===== src/rtl/sr_latch_monitor.sv =====
// Clocked response checker for an SR latch under test. Keeps a reference model of
// the expected latch state and flags and counts mismatches and forbidden-input events.
//
//   state      | meaning
//   -----------+--------------------------------------------------------------
//   ST_UNKNOWN | latch state undefined (after reset or forbidden release)
//   ST_SETTLE  | expected state known, waiting for the latch to respond
//   ST_CHECK   | expected state known, Q/Qn compared every cycle
//   ST_FORB    | forbidden inputs applied, both outputs checked at NAND_MODE
module sr_latch_monitor #(
    parameter logic NAND_MODE = 1'b0,
    parameter int   SETTLE    = 2,
    parameter int   CNT_W     = 8
) (
    input  logic             clk,
    input  logic             rst,
    input  logic             s,
    input  logic             r,
    input  logic             q,
    input  logic             qn,
    output logic             exp_q,
    output logic             exp_valid,
    output logic             err,
    output logic             err_sticky,
    output logic [CNT_W-1:0] err_cnt,
    output logic [CNT_W-1:0] forb_cnt
);

    typedef enum logic [1:0] {
        ST_UNKNOWN = 2'd0,
        ST_SETTLE  = 2'd1,
        ST_CHECK   = 2'd2,
        ST_FORB    = 2'd3
    } state_t;

    localparam logic [3:0] SETTLE_LD = 4'(SETTLE - 1);

    logic             s_q, r_q, q_q, qn_q;
    logic             s_d, r_d, q_d, qn_d;
    state_t           state_q, state_d;
    logic [3:0]       cnt_q, cnt_d;
    logic             exp_q_q, exp_q_d;
    logic             exp_valid_q, exp_valid_d;
    logic             err_q, err_d;
    logic             err_sticky_q, err_sticky_d;
    logic [CNT_W-1:0] err_cnt_q, err_cnt_d;
    logic [CNT_W-1:0] forb_cnt_q, forb_cnt_d;

    logic set_a, rst_a, is_sr, is_forb, redirect;
    logic check_en, resp_ok;

    always_comb begin
        s_d      = s;
        r_d      = r;
        q_d      = q;
        qn_d     = qn;
        set_a    = s_q ^ NAND_MODE;
        rst_a    = r_q ^ NAND_MODE;
        is_sr    = set_a ^ rst_a;
        is_forb  = set_a & rst_a;
        // a SET/RESET that disagrees with the model restarts settling
        redirect = is_sr && (set_a != exp_q_q);
    end

    always_ff @(posedge clk) begin
        if (rst) begin
            s_q          <= NAND_MODE;
            r_q          <= NAND_MODE;
            q_q          <= 1'b0;
            qn_q         <= 1'b0;
            state_q      <= ST_UNKNOWN;
            cnt_q        <= '0;
            exp_q_q      <= 1'b0;
            exp_valid_q  <= 1'b0;
            err_q        <= 1'b0;
            err_sticky_q <= 1'b0;
            err_cnt_q    <= '0;
            forb_cnt_q   <= '0;
        end else begin
            s_q          <= s_d;
            r_q          <= r_d;
            q_q          <= q_d;
            qn_q         <= qn_d;
            state_q      <= state_d;
            cnt_q        <= cnt_d;
            exp_q_q      <= exp_q_d;
            exp_valid_q  <= exp_valid_d;
            err_q        <= err_d;
            err_sticky_q <= err_sticky_d;
            err_cnt_q    <= err_cnt_d;
            forb_cnt_q   <= forb_cnt_d;
        end
    end

    always_comb begin
        state_d = state_q;
        cnt_d   = cnt_q;
        exp_q_d = exp_q_q;
        case (state_q)
            ST_UNKNOWN: begin
                if (is_forb) begin
                    state_d = ST_FORB;
                    cnt_d   = SETTLE_LD;
                end else if (is_sr) begin
                    state_d = ST_SETTLE;
                    cnt_d   = SETTLE_LD;
                    exp_q_d = set_a;
                end
            end
            ST_SETTLE, ST_CHECK: begin
                if (is_forb) begin
                    state_d = ST_FORB;
                    cnt_d   = SETTLE_LD;
                end else if (redirect) begin
                    state_d = ST_SETTLE;
                    cnt_d   = SETTLE_LD;
                    exp_q_d = set_a;
                end else if (state_q == ST_SETTLE) begin
                    if (cnt_q == 4'd0) state_d = ST_CHECK;
                    else               cnt_d   = cnt_q - 4'd1;
                end
            end
            default: begin
                if (is_sr) begin
                    state_d = ST_SETTLE;
                    cnt_d   = SETTLE_LD;
                    exp_q_d = set_a;
                end else if (!is_forb) begin
                    state_d = ST_UNKNOWN;
                end else if (cnt_q != 4'd0) begin
                    cnt_d = cnt_q - 4'd1;
                end
            end
        endcase
        exp_valid_d = (state_d == ST_SETTLE) || (state_d == ST_CHECK);
    end

    // The terminal settle cycle already judges the first response sample; a cycle
    // whose inputs are leaving the current expectation is never judged.
    always_comb begin
        check_en = 1'b0;
        resp_ok  = 1'b1;
        case (state_q)
            ST_SETTLE: begin
                check_en = (cnt_q == 4'd0) && !is_forb && !redirect;
                resp_ok  = (q_q == exp_q_q) && (qn_q == ~exp_q_q);
            end
            ST_CHECK: begin
                check_en = !is_forb && !redirect;
                resp_ok  = (q_q == exp_q_q) && (qn_q == ~exp_q_q);
            end
            ST_FORB: begin
                check_en = (cnt_q == 4'd0) && is_forb;
                resp_ok  = (q_q == NAND_MODE) && (qn_q == NAND_MODE);
            end
            default: begin
                check_en = 1'b0;
                resp_ok  = 1'b1;
            end
        endcase
        err_d        = check_en && !resp_ok;
        err_sticky_d = err_sticky_q | err_d;
        err_cnt_d    = err_cnt_q;
        if (err_d && (err_cnt_q != {CNT_W{1'b1}}))
            err_cnt_d = err_cnt_q + 1'b1;
        forb_cnt_d = forb_cnt_q;
        if ((state_d == ST_FORB) && (state_q != ST_FORB) && (forb_cnt_q != {CNT_W{1'b1}}))
            forb_cnt_d = forb_cnt_q + 1'b1;
    end

    assign exp_q      = exp_q_q;
    assign exp_valid  = exp_valid_q;
    assign err        = err_q;
    assign err_sticky = err_sticky_q;
    assign err_cnt    = err_cnt_q;
    assign forb_cnt   = forb_cnt_q;

endmodule


===== config.mk =====
export PLATFORM = asap7
export DESIGN_NAME = sr_latch_monitor
export DESIGN_NICKNAME = d
export VERILOG_FILES = /design/src/rtl/sr_latch_monitor.sv
export SDC_FILE = /design/constraint.sdc
export NUM_CORES = 1
export LEC_CHECK = 0
export BUFFER_PORTS_ARGS = -buffer_cell BUFx2_ASAP7_75t_R
export CAP_MARGIN = 0
export CORE_ASPECT_RATIO = 0.9
export CORE_MARGIN = 2.5
export CORE_UTILIZATION = 57
export CORNER = WC
export DETAILED_ROUTE_END_ITERATION = 8
export PLACE_DENSITY = 0.81
export SYNTH_ARGS = -nofsm -noshare
export SYNTH_HDL_FRONTEND = slang
export SYNTH_SLANG_ARGS = --single-unit

===== constraint.sdc =====
# times in ps, capacitances in fF
create_clock -name clk -period 580 [get_ports clk]
set_input_delay 58 -clock clk [delete_from_list [all_inputs] [get_ports clk]]
set_output_delay 58 -clock clk [all_outputs]
set_load 2 [all_outputs]

==> results by stage <==
Logic synthesis:
- The largest area contributor in the synthesized netlist is DFFHQNx1.
- The count of synthesis-stage warnings from yosys is 1.
- The share of synthesized area in the top cell type comes to 0.390.
- The register bit count reported by yosys is 30.
- The average instance area after synthesis is 0.123 µm².
- The most instantiated library cell after synthesis is INVx1.
- In the post-synthesis netlist, the biggest area contributors are DFFHQNx1 (39%), INVx1 (6.0%), NOR2x1 (5.9%).
- By count the netlist is led by INVx1 (31), DFFHQNx1 (30), NOR2x1 (15).
- The share of synthesized area occupied by flip-flops and latches is 0.390.
- The proportion of register bits with asynchronous set or reset after synthesis is 0.
- Among all flip-flop cells after synthesis, the most frequent one is DFFHQNx1.
- Synthesis handed over a netlist of 182 instances.
- The distinct cell type count of the synthesized netlist is 32.
- The synthesized cell area is 22.4 µm².
- The net count after synthesis is 188.

Clocking:
- The total clock buffers created by CTS is 5.
- In this run the number of H-tree levels came out at 2.
- Counting along the longest clock path gives a buffer depth of 2.
- The later pin in the worst-skew pair is clocked with a latency of 75 ps.
- After clock tree synthesis, the clock-pin slew on the worst setup and hold paths is 46 ps.
- The post-CTS setup buffer count is 0.
- In this run, post-CTS hold repair placed 0 buffers.
- The CTS tree is built.
- In this run, post-CTS repair resized a total of 0 instances.
- The cell chosen for the clock root is BUFx2.
- The clock sink count is 30.

Run:
- Max-cap violations in this run came to 0.

STA:
- For this run, the top clock speed supported by timing is 2140 MHz.
- The number of max-slew violations in the final report is 0.
- Of the available clock period, the critical path in the final layout requires 0.805.
- The setup skew after layout is 8.12 ps.
- The final count of hold timing violations came to 0.
- Setup repair after global routing left no endpoint under its margin.
- The final count of negative-setup-slack endpoints is 0.
- The aggregate negative setup slack is 0 ps.
- The slew of the pin with the lowest slew margin is 219 ps.
- The clock period minus worst slack is 467 ps.
- The worst setup margin is 113 ps.
- The worst pin sits at a relative slew slack of 0.315.

Critical path:
- The critical path arrival is 522 ps.
- The kind of end point of the critical path is a flop.
- The largest fanout on the critical path is 7.
- The required arrival time at the worst endpoint is 636 ps.
- The setup path with the least slack is of type reg2reg.
- The startpoint kind of the worst setup timing path is a flop.

Final layout:
- The final instance area is 25.6 µm².
- The growth of design area from synthesis to finish is 14.0%.
- After the last flow step, the layout net total stands at 212.
- The layout filler cell count is 191.
- The number of inserted diodes is 0.
- In the final layout, the share of cells above drive strength 1 is 0.319.

Floorplanning:
- During I/O placement, the number of pins put on the boundary was 26.
- For this configuration, the core starts out at a cell density of 0.605.
- The core region is 37.0 µm².
- The floorplan has 21 rows.
- The overall die area is 127 µm².
- The die height is 11.0 µm.
- The die boundary width is 11.6 µm.

Placed design:
- The count of buffers inserted at the top-level ports is 25.
- The weighted congestion reported at the end of routability-driven placement is 0.514.
- The post-DP HPWL is 308 µm.
- The standard cell area after detailed placement is 24.8 µm².
- Timing analysis after detailed placement gives a worst setup slack of 123 ps.

Routing:
- The detail-routed via count per cell is 6.21.
- The post-detailed-routing wire length is 399 µm.
- The DRC violation count after routing is 0.
- The first detailed-routing pass ran for 3 iterations.
- Dividing the detail-routed wire length by the instance count gives 1.60 µm.
- The vias after detailed routing is 1547.
- For this block, the initial DRC count from the detailed router was 50.
- The number of antenna-violating nets in the routed design is 0.

Power and ir drop:
- The cell leakage power is 317 nW.
- The overall power after layout is 107 µW.
- In this run the power density over the cells is 4190 nW/µm².
- The maximum resistive drop on vdd is 1460 µV.

Global route:
- The maximum number of pins on one net before global-route repair is 23.
- In the global route stage, overall resource usage came out at 0.0388.
- After global routing the overflow that remains totals 0.
- The global-route wire length before repair is 654 µm.
- The number of global-route vias before repair is 1492.

Run status:
- The flow ran to the end, and the final reports show no timing, DRC or antenna violations.

Worst hold path:
- The path class of the tightest hold or removal check is in2reg.
[layer usage]
layer / vias to the layer above / wire length [µm] / part of all wire / global-route usage
M7: - / 0 / 0 / 0
M6: 0 / 0 / 0 / 0
M5: 0 / 15 / 0.038 / 0.0127
M4: 14 / 39 / 0.098 / 0.0263
M3: 67 / 189 / 0.47 / 0.0738
M2: 815 / 155 / 0.39 / 0.0776
M1: 651 / - / - / -
[cell usage in the layout, fill, tap and decap left out, types with 3 or more instances in the layout]
cell,n
OAI21x1,3
AO21x1,13
INVx1,31
OR3x1,9
AND3x1,12
OR2x2,4
BUFx2,31
AND2x2,9
NAND2x1,6
NOR2x1,15
AOI21x1,6
OR4x1,7
OA21x2,8
XNOR2x2,3
DFFHQNx1,30
[per-stage QoR]
step	hold slack [ps]	utilization	cells
after floorplan	67.6	-	182
after global placement	93.3	0.669	241
after detailed placement	93.4	0.669	241
after CTS	6.31	0.690	249
after global routing	1.94	0.690	249
final	9.02	0.690	249
[critical path, cell delays in order, from the launching register on]
cell	delay [ps]
DFFHQNx1	122
AND3x4	61
NAND2x2	17
OR4x1	67
AOI221x1	73
AND5x1	79
AO21x2	28
[logic make-up (layout without fill, tap and decap cells)]
logic type,count (synthesis),in the layout,synth area share
AO/OA/AOI/OAI,38,38,0.196
XOR/XNOR,3,3,0.0215
adder cells (fa/ha/maj),1,1,0.00585
buffers and inverters,40,65,0.0930
flip-flops,30,30,0.390
AND/OR/NAND/NOR,70,70,0.294
[path summary, 6_finish.rpt]
check / slack, ps / startpoint / depth (start not counted) / end
max: 113 / cnt_q[0] / 6 / err_cnt[2]
min: 9 / q / 2 / q_q
max reg2reg: 113 / cnt_q[0] / 6 / err_cnt[2]
min reg2reg: 100 / err_cnt[6] / 1 / err_cnt[6]
[cell type report]
cell class,count,area [µm²],share of cell area
Clock buffer,8,0.758,0.0297
Multi-Input combinational cell,112,11.6,0.454
Timing Repair Buffer,25,1.82,0.0713
Tap cell,42,1.22,0.0479
Inverter,32,1.41,0.0553
Sequential cell,30,8.75,0.342
[report_power, final]
part	total, mW	switching (mW)	internal (mW)
clock	0.0323	0.0161	0.0162
combinational	0.0205	0.0105	0.00981
sequential	0.0542	0.00319	0.0509
[state kept, by name (all words and copies together) (netlist names)]
name,count
forb_cnt,8
s_q,1
err,1
cnt_q,4
r_q,1
err_cnt,8
err_sticky,1
state_q,2
exp_q,1
q_q,1
exp_valid,1
qn_q,1
No activity file was read; power rests on OpenSTA's default activity.
